`config.mk`:
```
export PLATFORM = ihp-sg13g2
export DESIGN_NAME = ncl_add4_sync_bridge
export DESIGN_NICKNAME = d
export VERILOG_FILES = /design/src/rtl/ncl_add4_sync_bridge.sv
export SDC_FILE = /design/constraint.sdc
export NUM_CORES = 1
export LEC_CHECK = 0
export BUFFER_PORTS_ARGS = -buffer_cell sg13g2_buf_2
export CORE_ASPECT_RATIO = 1.25
export CORE_UTILIZATION = 48
export DETAILED_ROUTE_END_ITERATION = 10
export GPL_ROUTABILITY_DRIVEN = 0
export PLACE_DENSITY = 0.77
export SLEW_MARGIN = 20
export SYNTH_ARGS = -nofsm -noshare
export SYNTH_HDL_FRONTEND = slang
export SYNTH_SLANG_ARGS = --single-unit
```
`constraint.sdc`:
```
create_clock -name clk -period 1.81 [get_ports clk]
set_clock_uncertainty 0.1 [all_clocks]
set_input_delay 0 -clock clk [delete_from_list [all_inputs] [get_ports clk]]
set_output_delay 0 -clock clk [all_outputs]
set_load 0.02 [all_outputs]
```
`src/rtl/ncl_add4_sync_bridge.sv`:
```
// rtl/ncl_add4_sync_bridge.sv - clocked valid/ready bridge around a 4-bit dual-rail NCL adder
// Ports: clk, rst (synchronous, active-high)
//   in_valid/in_ready/in_a/in_b/in_cin : binary operand port
//   ncl_a/ncl_b/ncl_cin                : dual-rail drive, pair i = {true,false} at [2i+1:2i]
//   ncl_s/ncl_of                       : asynchronous dual-rail return from the adder
//   out_valid/out_ready/out_sum/out_of : binary result port
//   err                                : one-cycle pulse on timeout or illegal rail code
module ncl_add4_sync_bridge #(
  parameter int SYNC_STAGES = 2,
  parameter int SETTLE      = 2,
  parameter int TIMEOUT     = 64
) (
  input  logic       clk,
  input  logic       rst,
  input  logic       in_valid,
  output logic       in_ready,
  input  logic [3:0] in_a,
  input  logic [3:0] in_b,
  input  logic       in_cin,
  output logic [7:0] ncl_a,
  output logic [7:0] ncl_b,
  output logic [1:0] ncl_cin,
  input  logic [7:0] ncl_s,
  input  logic [1:0] ncl_of,
  output logic       out_valid,
  input  logic       out_ready,
  output logic [3:0] out_sum,
  output logic       out_of,
  output logic       err
);

  typedef enum logic [1:0] {
    S_IDLE,
    S_EVAL,
    S_NULLW,
    S_DONE
  } state_t;

  localparam int TW = $clog2(TIMEOUT + 1);
  localparam int CW = $clog2(SETTLE + 1);
  localparam logic [TW-1:0] T_LAST = TW'(TIMEOUT - 1);
  localparam logic [CW-1:0] C_MAX  = CW'(SETTLE);

  state_t        state_q, state_d;
  logic [7:0]    ncl_a_q, ncl_a_d;
  logic [7:0]    ncl_b_q, ncl_b_d;
  logic [1:0]    ncl_cin_q, ncl_cin_d;
  logic [3:0]    out_sum_q, out_sum_d;
  logic          out_of_q, out_of_d;
  logic          err_q, err_d;
  logic          abort_q, abort_d;
  logic [9:0]    sync_q [SYNC_STAGES];
  logic [9:0]    sync_d [SYNC_STAGES];
  logic [9:0]    prev_q, prev_d;
  logic [CW-1:0] stable_q, stable_d;
  logic [TW-1:0] timer_q, timer_d;

  // Synced return code, packed as {ncl_of, ncl_s}.
  logic [9:0] code;
  logic       code_same;
  logic       settled;
  logic       all_complete;
  logic       any_illegal;
  logic       data_ok;
  logic       null_ok;
  logic       timer_hit;

  assign code = sync_q[SYNC_STAGES-1];

  always_comb begin
    sync_d[0] = {ncl_of, ncl_s};
    for (int k = 1; k < SYNC_STAGES; k++) begin
      sync_d[k] = sync_q[k-1];
    end
  end

  // Settle tracking: stable_q counts consecutive cycles in which the synced
  // code matched the previous cycle's code, so a code is trusted only after it
  // has been seen unchanged for SETTLE further cycles.
  always_comb begin
    prev_d    = code;
    code_same = (code == prev_q);
    if (!code_same) begin
      stable_d = '0;
    end else if (stable_q == C_MAX) begin
      stable_d = C_MAX;
    end else begin
      stable_d = stable_q + 1'b1;
    end
    settled = code_same && (stable_d == C_MAX);
  end

  always_comb begin
    all_complete = 1'b1;
    any_illegal  = 1'b0;
    for (int i = 0; i < 5; i++) begin
      if (code[2*i] == code[2*i+1]) begin
        all_complete = 1'b0;
      end
      if (code[2*i] && code[2*i+1]) begin
        any_illegal = 1'b1;
      end
    end
  end

  assign data_ok   = all_complete && settled;
  assign null_ok   = (code == 10'd0) && settled;
  assign timer_hit = (timer_q == T_LAST);

  always_comb begin
    state_d   = state_q;
    ncl_a_d   = ncl_a_q;
    ncl_b_d   = ncl_b_q;
    ncl_cin_d = ncl_cin_q;
    out_sum_d = out_sum_q;
    out_of_d  = out_of_q;
    err_d     = 1'b0;
    abort_d   = abort_q;
    timer_d   = timer_hit ? timer_q : timer_q + 1'b1;
    in_ready  = 1'b0;
    out_valid = 1'b0;

    unique case (state_q)
      S_IDLE: begin
        in_ready = 1'b1;
        if (in_valid) begin
          for (int i = 0; i < 4; i++) begin
            ncl_a_d[2*i+1] = in_a[i];
            ncl_a_d[2*i]   = ~in_a[i];
            ncl_b_d[2*i+1] = in_b[i];
            ncl_b_d[2*i]   = ~in_b[i];
          end
          ncl_cin_d = {in_cin, ~in_cin};
          timer_d   = '0;
          abort_d   = 1'b0;
          state_d   = S_EVAL;
        end
      end

      S_EVAL: begin
        // A double-high pair is never a valid wavefront, so it aborts without
        // waiting for the code to settle.
        if (any_illegal || (!data_ok && timer_hit)) begin
          err_d     = 1'b1;
          abort_d   = 1'b1;
          ncl_a_d   = '0;
          ncl_b_d   = '0;
          ncl_cin_d = '0;
          timer_d   = '0;
          state_d   = S_NULLW;
        end else if (data_ok) begin
          for (int i = 0; i < 4; i++) begin
            out_sum_d[i] = code[2*i+1];
          end
          out_of_d  = code[9];
          abort_d   = 1'b0;
          ncl_a_d   = '0;
          ncl_b_d   = '0;
          ncl_cin_d = '0;
          timer_d   = '0;
          state_d   = S_NULLW;
        end
      end

      S_NULLW: begin
        if (null_ok) begin
          state_d = abort_q ? S_IDLE : S_DONE;
        end else if (timer_hit) begin
          err_d   = 1'b1;
          timer_d = '0;
        end
      end

      S_DONE: begin
        out_valid = 1'b1;
        if (out_ready) begin
          state_d = S_IDLE;
        end
      end

      default: begin
        state_d = S_IDLE;
      end
    endcase
  end

  always_ff @(posedge clk) begin
    if (rst) begin
      state_q   <= S_IDLE;
      ncl_a_q   <= '0;
      ncl_b_q   <= '0;
      ncl_cin_q <= '0;
      out_sum_q <= '0;
      out_of_q  <= 1'b0;
      err_q     <= 1'b0;
      abort_q   <= 1'b0;
      prev_q    <= '0;
      stable_q  <= '0;
      timer_q   <= '0;
      for (int k = 0; k < SYNC_STAGES; k++) begin
        sync_q[k] <= '0;
      end
    end else begin
      state_q   <= state_d;
      ncl_a_q   <= ncl_a_d;
      ncl_b_q   <= ncl_b_d;
      ncl_cin_q <= ncl_cin_d;
      out_sum_q <= out_sum_d;
      out_of_q  <= out_of_d;
      err_q     <= err_d;
      abort_q   <= abort_d;
      prev_q    <= prev_d;
      stable_q  <= stable_d;
      timer_q   <= timer_d;
      for (int k = 0; k < SYNC_STAGES; k++) begin
        sync_q[k] <= sync_d[k];
      end
    end
  end

  assign ncl_a   = ncl_a_q;
  assign ncl_b   = ncl_b_q;
  assign ncl_cin = ncl_cin_q;
  assign out_sum = out_sum_q;
  assign out_of  = out_of_q;
  assign err     = err_q;

endmodule

```
Word level (Yosys, flattened, before mapping)
Memories as Yosys holds them, arrays and structs flattened. Index checks and enable logic that the tools add are counted.

Flip-flop bits (word level): 46. Bits in latches: 0. Bits in writable memories: 20. Bits in read-only memories: 0. Input port bits: 23. Logic and storage cells: 110. Memories kept: 1.

$add $sub $neg: 2. Multipliers: 0. Div/mod/pow operators: 0. $lt $le $gt $ge: 0. Eq/ne operators: 16. Shift-type cells: 0. Muxes and demuxes: 51. Bitwise logic cells: 12. Reductions and logical operators: 17.

Memories: sync_q (words 2, bits a word 10, rd ports 2, clocked after memory_dff 0, wr ports 2, line 52) `logic [9:0] sync_q [SYNC_STAGES];`.

Operators by type and width (count): two-way mux 7 bit (6); two-way mux 8 bit (4); one-hot mux 8 bit (2 select lines) (2); two-way mux 2 bit (11); two-way mux 1 bit (21); one-hot mux 7 bit (3 select lines) (1); two-way mux 10 bit (2); equality test 10 bit (1); zero test 10 bit (1); NOT 1 bit (10); logical AND 1 bit (9); equality test 2 bit, second input constant (4); one-hot mux 2 bit (4 select lines) (1); adder 7 x 1 -> 7 bit, second input constant (1); equality test 7 x 6 -> 1 bit, second input constant (1); inequality test 2 bit, second input constant (3); AND reduction 3 bit (2); equality test 1 bit (5); one-hot mux 1 bit (2 select lines) (2); one-hot mux 2 bit (2 select lines) (1); AND reduction 4 bit (1); inequality test 3 bit, second input constant (1); adder 2 x 1 -> 2 bit, second input constant (1); equality test 2 x 1 -> 1 bit, second input constant (1); 5 further kinds (6).

Logic depth before layout (Yosys ltp)
Gate-level depths: netlist (run 1).

Word-level depth: 12. Depth in mapped cells: 7.

Worst setup path before layout (run 1)
Ideal clock, no wire load.

Path kind: flip-flop to flip-flop. Start point: memory sync_q[1][0] (netlist: sync_q[0][10]). End point: register ncl_a_q[1] (netlist: ncl_a[1]). Setup time: 119 ps. Data arrival time: 1098 ps. Data required time: 1591 ps. Path slack: 493 ps. Cell stages (with the launch flop): 7. Path buffers: 1. Cell sequence: dfrbpq_1 -> xnor2_1 -> nand4_1 -> nor4_2 -> a221oi_1 -> buf_4 -> a21o_1.

RTL lines: start: declaration (line 52); end signal: assignment (line 205) `ncl_a_q <= ncl_a_d;`; end: declaration (line 45) `logic [7:0] ncl_a_q, ncl_a_d;`.

==> results_dict.tcl, run 1 <==
set metrics [dict create \
    syn_inst 252 \
    port_buffers 48 \
    rrSetupSlack_ns 0.17 \
    globalRoute.totalOverflow 0 \
    drt_iter0_markers 63 \
    viasPerCell 4.89 \
    worstMarginPinSlew_ns 0.270 \
    critPathBufInv 1 \
    clock_sinks 66 \
    die_h_um 151 \
    required_ns 1.92 \
    num_rows 30 \
    drc 0 \
    startpoint_type "register" \
    die_area_um2 19400 \
    antenna_found_initial 0 \
    dr.pass1.iters 4 \
    top_usage_layer "Metal2" \
    cts_made_buffers 17 \
    hp-start "in_a[2]" \
    ys_warn_count 1 \
    cts_max_path_buffers 2 \
    grt_pass1_vias 2215 \
    wl_metal3_mm 3.15 \
    cts_tree "done" \
    yosysSeqAreaShare 0.621 \
    ioPinCount 49 \
    rsz0062_at_grt "false" \
    grt_use_metal3 0.0931 \
    post_drt_wl_per_cell_um 19.3 \
    postCtsSetupBuffers 0 \
    synthTopCellsByCount "dfrbpq_1, nor2b_1, o21ai_1, a21o_1, xnor2_1" \
    hp-class "in2reg" \
    max_cap_viol_count 0 \
    period_needed_ns 1.64 \
    detailed_place_hpwl_mm 6.14 \
    r2r-start "sync_q[0][17]$_SDFF_PP0_" \
    min_path_cells 3 \
    slew_headroom 0.892 \
    status "finished with violations" \
    critPathMaxStageDelay_ns 0.30 \
    chipWidth_um 128 \
    worst_path_max_delay_cell "nor4_2" \
    critPathKind "reg2reg" \
    powerDensity_nw_per_um2 541 \
    synth.distinct_cells 33 \
    dr_wl_metal4_um 91 \
    core-area_um2 10500 \
    fillerInstances 498 \
    synth_top_area_frac 0.621 \
    final_area_um2 6960 \
    grt_usage 0.0633 \
    cp_cell_sequence "xnor2_1, nand4_1, nor4_2, a221oi_1, buf_1, a21o_1" \
    synth_area_um2 5200 \
    metal2_usage 0.166 \
    dpl-instance-area_um2 6130 \
    drive_gt1_frac 0.187 \
    period_share 0.906 \
    total_leakage_power_uw 0.267 \
    slew_violations 0 \
    vias 2069 \
    setup_viol 0 \
    ys.flop_type "dfrbpq_1" \
    routed_wl_mm 8.16 \
    drv_fanout 1 \
    grt_pass1_wl_mm 13.4 \
    crit_fanout 8 \
    violations "max-fanout violations" \
    final_nets 434 \
    ir_worst_vdd_uv 6190 \
    insertion_delay_ns 0.33 \
    end_kind "register" \
    worst_ep_arrival_time_ns 1.75 \
    r2r_cells 6 \
    postRouteAntennaNets 0 \
    worst_path_dominant_cell_family "simple AND/OR/NAND/NOR gates" \
    htreeDepth 4 \
    hold-path-endpoint "ncl_a[4]$_SDFFE_PP0P_" \
    grt_max_degree 17 \
    timing.hold.ws_ns 0.0767 \
    clkTransAtPathRegs_ns 0.03 \
    yosys_register_bits 66 \
    max_freq_mhz 610 \
    tap_cells 0 \
    finalSetupTns_ns 0 \
    wl_metal2_mm 4.91 \
    yosys-top-cells-area "dfrbpq_1, nor2b_1, o21ai_1, xnor2_1, a21o_1" \
    num_antenna_cells 0 \
    synth_top_area_cell "dfrbpq_1" \
    cts-root-buf "buf_4" \
    synthMostInstantiatedCell "dfrbpq_1" \
    worst_r2r_endpoint "ncl_b[3]$_SDFFE_PP0P_" \
    area_growth_pct 33.7 \
    use_metal4 0.000933 \
    initial_core_util 0.495 \
    final-hold-violation-count 0 \
    avgSynthCellArea_um2 20.6 \
]
-- report_power, final --
part / internal, µW / switching (µW)
Clock: 688 / 408
Combinational: 197 / 272
Sequential: 2140 / 61.1
Total: 3030 / 741
-- worst reg2reg max path, stage by stage (launching register included) --
cell and delay [ns]:
dfrbpq_1 0.22, xnor2_1 0.12, nand4_1 0.21, nor4_2 0.30
a221oi_1 0.21, buf_1 0.20, a21o_1 0.16
-- per-layer routing --
metal | vias up | part of all wire
Metal5 | - | 0
Metal4 | 0 | 0.011
Metal3 | 22 | 0.39
Metal2 | 867 | 0.60
Metal1 | 1180 | -
-- placed cells by master, fill, tap and decap left out, types with 4 or more instances in the layout --
master	instances
or4_1	4
inv_1	18
buf_1	15
xnor2_1	11
nor4_1	6
tiehi	66
buf_8	16
a21o_1	11
buf_2	48
xor2_1	5
nor2b_1	37
nand3_1	7
dfrbpq_1	66
and2_1	10
nand2_1	6
nor2_1	6
mux2_1	5
nand2_2	10
o21ai_1	19
nand2b_1	6
dlygate4sd3_1	22
-- logic make-up after synthesis --
| family | synth area share |
|---|---|
| AO/OA/AOI/OAI | 0.0798 |
| XOR/XNOR | 0.0446 |
| buffers and inverters | 0.0213 |
| flip-flops | 0.621 |
| multiplexers | 0.0174 |
| other | 0.00139 |
| AND/OR/NAND/NOR | 0.214 |
-- cell type report --
type,instances,area (µm²),area share
flip-flops and latches,66,3230,0.465
inverters,4,21.8,0.00313
repair buffers,85,904,0.130
clock inverters,14,76.2,0.0110
tie cells,66,479,0.0688
multi-input cells,171,1850,0.266
clock buffers,17,392,0.0563
-- what timing repair did --
item                                   in CTS  in global routing
resized for setup                           0                  0
hold buffers                               22                  0
endpoints found under the hold margin      40                  0
-- worst max-delay path by stage --
stage | startpoint | to | slack, ns | cells past startpoint
4_1_cts | sync_q[0][10]$_SDFF_PP0_ | ncl_a[3]$_SDFFE_PP0P_ | 0.20 | 6
5_1_grt | sync_q[0][14]$_SDFF_PP0_ | ncl_b[3]$_SDFFE_PP0P_ | 0.04 | 6
3_5_place_dp | sync_q[0][10]$_SDFF_PP0_ | ncl_a[5]$_SDFFE_PP0P_ | 0.21 | 6
6_report | sync_q[0][17]$_SDFF_PP0_ | ncl_b[3]$_SDFFE_PP0P_ | 0.17 | 6
3_3_place_gp | sync_q[0][10]$_SDFF_PP0_ | ncl_b[3]$_SDFFE_PP0P_ | 0.29 | 6
2_1_floorplan | sync_q[0][10]$_SDFF_PP0_ | ncl_a[1]$_SDFFE_PP0P_ | 0.49 | 6
-- metrics by stage --
step,utilization,setup WS [ns],std cells,total power (µW)
after global routing,0.662,0.0441,423,3920
after detailed placement,0.584,0.210,370,2660
final,0.662,0.170,423,3770
after floorplan,-,0.493,317,2500
after global placement,0.584,0.288,370,2640
after CTS,0.662,0.201,423,3790
-- sequential cells by signal (all words and copies together) (netlist names) --
register and cells:
sync_q 20, out_of 1, err 1, state_q 2
stable_q 2, out_sum 4, abort_q 1, ncl_cin 2
ncl_b 8, ncl_a 8, timer_q 7, prev_q 10
No activity file was read; power rests on OpenSTA's default activity.
==> run 2: changes to the inputs <==
RECOVER_POWER = 50   (was default)
==> results_dict.tcl, run 2 (same netlist as run 1, synthesis figures left out) <==
set metrics [dict create \
    post_drt_wl_per_cell_um 19.3 \
    reg_top3 "sync_q x20, prev_q x10" \
    rsz0062_at_grt "false" \
    crit_end "ncl_b[3]$_SDFFE_PP0P_" \
    end_kind "register" \
    final_nets 434 \
    grt_usage 0.0633 \
    postRouteAntennaNets 0 \
    period_needed_ns 1.64 \
    crit_fanout 8 \
    max_freq_mhz 610 \
    finalSetupTns_ns 0 \
    routed_wl_mm 8.15 \
    startpoint_type "register" \
    largest_reg_flops 20 \
    num_antenna_cells 0 \
    grt_pass1_vias 2215 \
    worst_ep_arrival_time_ns 1.75 \
    max_cap_viol_count 0 \
    globalRoute.totalOverflow 0 \
    total_leakage_power_uw 0.267 \
    antenna_found_initial 0 \
    internal_power_uw 3010 \
    drt_iter0_markers 55 \
    grt_pass1_wl_mm 13.4 \
    tap_cells 0 \
    dpl-instance-area_um2 6130 \
    period_share 0.906 \
    startpoint "sync_q[0][17]$_SDFF_PP0_" \
    violations "max-fanout violations" \
    final-hold-violation-count 0 \
    switching_share 0.197 \
    cts_tree "done" \
    initial_core_util 0.495 \
    grt_max_degree 17 \
    final_area_um2 6910 \
    setup_viol 0 \
    drive_gt1_frac 0.128 \
    insertion_delay_ns 0.33 \
    wl_metal3_mm 3.17 \
    port_buffers 48 \
    cts-root-buf "buf_4" \
    die_h_um 151 \
    ioPinCount 49 \
    p_clk_frac 0.292 \
    seqPwrFrac 0.587 \
    r2r_cells 6 \
    die_area_um2 19400 \
    drc 0 \
    num_rows 30 \
    area_growth_pct 32.8 \
    htreeDepth 4 \
    drv_fanout 1 \
    required_ns 1.92 \
    fillerInstances 509 \
    critPathKind "reg2reg" \
    wl_metal2_mm 4.82 \
    cts_made_buffers 17 \
    slew_violations 0 \
    worst_r2r_endpoint "ncl_b[3]$_SDFFE_PP0P_" \
    ir_worst_vdd_uv 6190 \
    powerDensity_nw_per_um2 543 \
    hp-class "in2reg" \
    chipWidth_um 128 \
    rrSetupSlack_ns 0.17 \
    timing.hold.ws_ns 0.0761 \
    worstMarginPinSlew_ns 0.270 \
    clock_sinks 66 \
    p_switching_uw 739 \
    clkTransAtPathRegs_ns 0.03 \
    slew_headroom 0.893 \
    postCtsSetupBuffers 0 \
    dr.pass1.iters 4 \
    top_register "sync_q" \
    status "finished with violations" \
    core-area_um2 10500 \
    vias 2070 \
    cts_max_path_buffers 2 \
    dr_wl_metal4_um 156 \
    r2r-start "sync_q[0][17]$_SDFF_PP0_" \
    final_cell_mix "dfrbpq_1, tiehi, buf_1, nor2b_1, buf_2" \
    route.top_layer_used "Metal4" \
    combinationalPowerShare 0.121 \
    viasPerCell 4.89 \
    detailed_place_hpwl_mm 6.14 \
]
run 2: cell types whose count changed in the layout (fill, tap and decap cells not counted):
cell / before / now
buf_1: 15 / 40
buf_2: 48 / 23
run 2: routing by layer:
layer | GRT usage | up-vias
Metal3 | 0.0931 | 27
Metal1 | - | 1179
Metal4 | 0.000933 | 0
Metal5 | 0 | -
Metal2 | 0.166 | 864
run 2: stage by stage:
step                 util  power (µW)  worst slack (ns)  cells
floorplan               -        2500             0.493    317
global placement    0.584        2640             0.288    370
detailed placement  0.584        2660             0.210    370
CTS                 0.662        3790             0.201    423
global route        0.658        3910            0.0441    423
finish              0.658        3750             0.170    423
run 2: worst min-delay path by stage:
stage | start | to | cells after the start
final | in_a[2] | ncl_a[4]$_SDFFE_PP0P_ | 3
after global routing | in_a[2] | ncl_a[4]$_SDFFE_PP0P_ | 3
after CTS | in_a[2] | ncl_a[4]$_SDFFE_PP0P_ | 3
after detailed placement | in_a[2] | ncl_a[4]$_SDFFE_PP0P_ | 2
after global placement | in_b[3] | ncl_b[6]$_SDFFE_PP0P_ | 2
after floorplan | in_a[1] | ncl_a[2]$_SDFFE_PP0P_ | 1
run 2: area by class of cell:
cell class	count	area [µm²]	share of cell area
clock buffer	17	392	0.0567
clock inverter	14	76.2	0.0110
inverter	4	21.8	0.00315
multi-input combinational	171	1850	0.268
sequential	66	3230	0.468
tie	66	479	0.0693
timing repair buffer	85	858	0.124
run 2: power groups by stage:
stage	clock network [µW]	registers, µW	logic, µW
CTS	1120	2200	469
detailed placement	0	2220	437
global route	1190	2210	503
floorplan	0	2240	259
global placement	0	2220	424
finish	1100	2200	454
run 2: timing repair:
| item | CTS | global route |
|---|---|---|
| hold buffers | 22 | 0 |
| gates resized for setup | 0 | 0 |
| endpoints found under the hold margin | 40 | 0 |
run 2: critical path, cell delays in order, from the launching register on:
cell and delay (ns):
dfrbpq_1 0.22, xnor2_1 0.12, nand4_1 0.21, nor4_2 0.30
a221oi_1 0.21, buf_1 0.20, a21o_1 0.16
==> run 3: changes to the inputs <==
CORE_UTILIZATION = 56   (was 48)
PLACE_DENSITY = 0.88   (was 0.77)
==> results_dict.tcl, run 3 (same netlist as run 1, synthesis figures left out) <==
set metrics [dict create \
    status "finished with violations" \
    violations "max-fanout violations" \
    final_nets 438 \
    internal_power_uw 3020 \
    fillerInstances 380 \
    die_area_um2 17300 \
    final_cell_mix "dfrbpq_1, tiehi, buf_1, nor2b_1, dlygate4sd3_1" \
    ioPinCount 49 \
    timing.hold.ws_ns 0.0760 \
    cts.repair.resized 0 \
    setup_viol 0 \
    dpl-instance-area_um2 6150 \
    final-hold-violation-count 0 \
    postCtsSetupBuffers 0 \
    max_freq_mhz 599 \
    worst_ep_arrival_time_ns 1.79 \
    vias 2302 \
    insertion_delay_ns 0.33 \
    chipWidth_um 121 \
    period_needed_ns 1.67 \
    max_cap_viol_count 0 \
    p_switching_uw 770 \
    cts_made_buffers 17 \
    dr.pass1.iters 4 \
    switching_share 0.203 \
    grt_pass1_wl_mm 14.8 \
    total_leakage_power_uw 0.178 \
    drt_iter0_markers 163 \
    seqPwrFrac 0.582 \
    slew_headroom 0.883 \
    tap_cells 0 \
    period_share 0.922 \
    end_kind "register" \
    rsz0062_at_grt "false" \
    port_buffers 48 \
    drv_fanout 1 \
    area_growth_pct 33.7 \
    initial_core_util 0.572 \
    postCtsHoldBufs 24 \
    worstMarginPinSlew_ns 0.294 \
    reg_top3 "sync_q x20, prev_q x10" \
    num_antenna_cells 0 \
    multi_input_area_um2 1850 \
    slew_violations 0 \
    cts_max_path_buffers 2 \
    final_area_um2 6960 \
    regArea_um2 3230 \
    post_drt_wl_per_cell_um 22.1 \
    top_register "sync_q" \
    viasPerCell 5.39 \
    clkTransAtPathRegs_ns 0.03 \
    cts_tree "done" \
    hp-class "in2reg" \
    power_uw 3790 \
    required_ns 1.93 \
    startpoint_type "register" \
    postRouteAntennaNets 0 \
    clock_sinks 66 \
    cts-root-buf "buf_4" \
    globalRoute.totalOverflow 0 \
    grt_max_degree 17 \
    antenna_found_initial 0 \
    p_clk_frac 0.292 \
    drive_gt1_frac 0.122 \
    critPathKind "reg2reg" \
    combinationalPowerShare 0.126 \
    ir_worst_vdd_uv 6560 \
    largest_reg_flops 20 \
    routed_wl_mm 9.44 \
    powerDensity_nw_per_um2 545 \
    grt_pass1_vias 2297 \
    num_rows 28 \
    core-area_um2 9090 \
    grt_usage 0.0798 \
    drc 0 \
    htreeDepth 4 \
    finalSetupTns_ns 0 \
    die_h_um 143 \
    detailed_place_hpwl_mm 6.50 \
    crit_fanout 7 \
]
-- run 3: cell types whose count changed in the layout (fill, tap and decap cells not counted) --
cell           previous run  this run
buf_1                    40        44
dlygate4sd3_1            22        24
buf_2                    23        21
-- run 3: worst paths after layout --
check,from,cells after the start,slack (ns),endpoint
worst max-delay path,sync_q[0][11]$_SDFF_PP0_,7,0.14,ncl_b[5]$_SDFFE_PP0P_
worst min-delay path,in_b[1],3,0.08,ncl_b[2]$_SDFFE_PP0P_
worst max register to register,sync_q[0][11]$_SDFF_PP0_,7,0.14,ncl_b[5]$_SDFFE_PP0P_
worst min register to register,sync_q[0][5]$_SDFF_PP0_,1,0.16,sync_q[0][15]$_SDFF_PP0_
-- run 3: layer usage --
metal	GRT usage	routed length (µm)	vias to the layer above
Metal3	0.0975	3380	69
Metal4	0.00325	429	3
Metal2	0.235	5610	1037
Metal1	-	-	1193
Metal5	0	29	-
-- run 3: worst max-delay path, cell delays in order, from the launching register on --
cell and delay [ns]:
dfrbpq_1 0.25, xor2_1 0.15, nand4_1 0.25, nor4_2 0.22
a221oi_1 0.11, buf_1 0.16, buf_1 0.18, a21o_1 0.14
-- run 3: power by group through the flow --
| stage | Combinational, µW | Clock, µW | Sequential, µW |
|---|---|---|---|
| after CTS | 482 | 1120 | 2200 |
| after global placement | 428 | 0 | 2220 |
| after floorplan | 259 | 0 | 2240 |
| final | 476 | 1110 | 2210 |
| after global routing | 522 | 1190 | 2220 |
| after detailed placement | 439 | 0 | 2220 |
-- run 3: layout make-up --
| type | instances | area share |
|---|---|---|
| clock buffer | 17 | 0.0563 |
| inverter | 4 | 0.00313 |
| sequential | 66 | 0.465 |
| clock inverter | 14 | 0.0110 |
| multi-input combinational | 171 | 0.266 |
| tie | 66 | 0.0689 |
| timing repair buffer | 89 | 0.130 |
-- run 3: metrics by stage --
| step | cells | setup WS, ns | utilization |
|---|---|---|---|
| global route | 427 | 0.0315 | 0.765 |
| global placement | 372 | 0.283 | 0.676 |
| finish | 427 | 0.141 | 0.765 |
| floorplan | 317 | 0.493 | - |
| CTS | 427 | 0.173 | 0.770 |
| detailed placement | 372 | 0.209 | 0.676 |
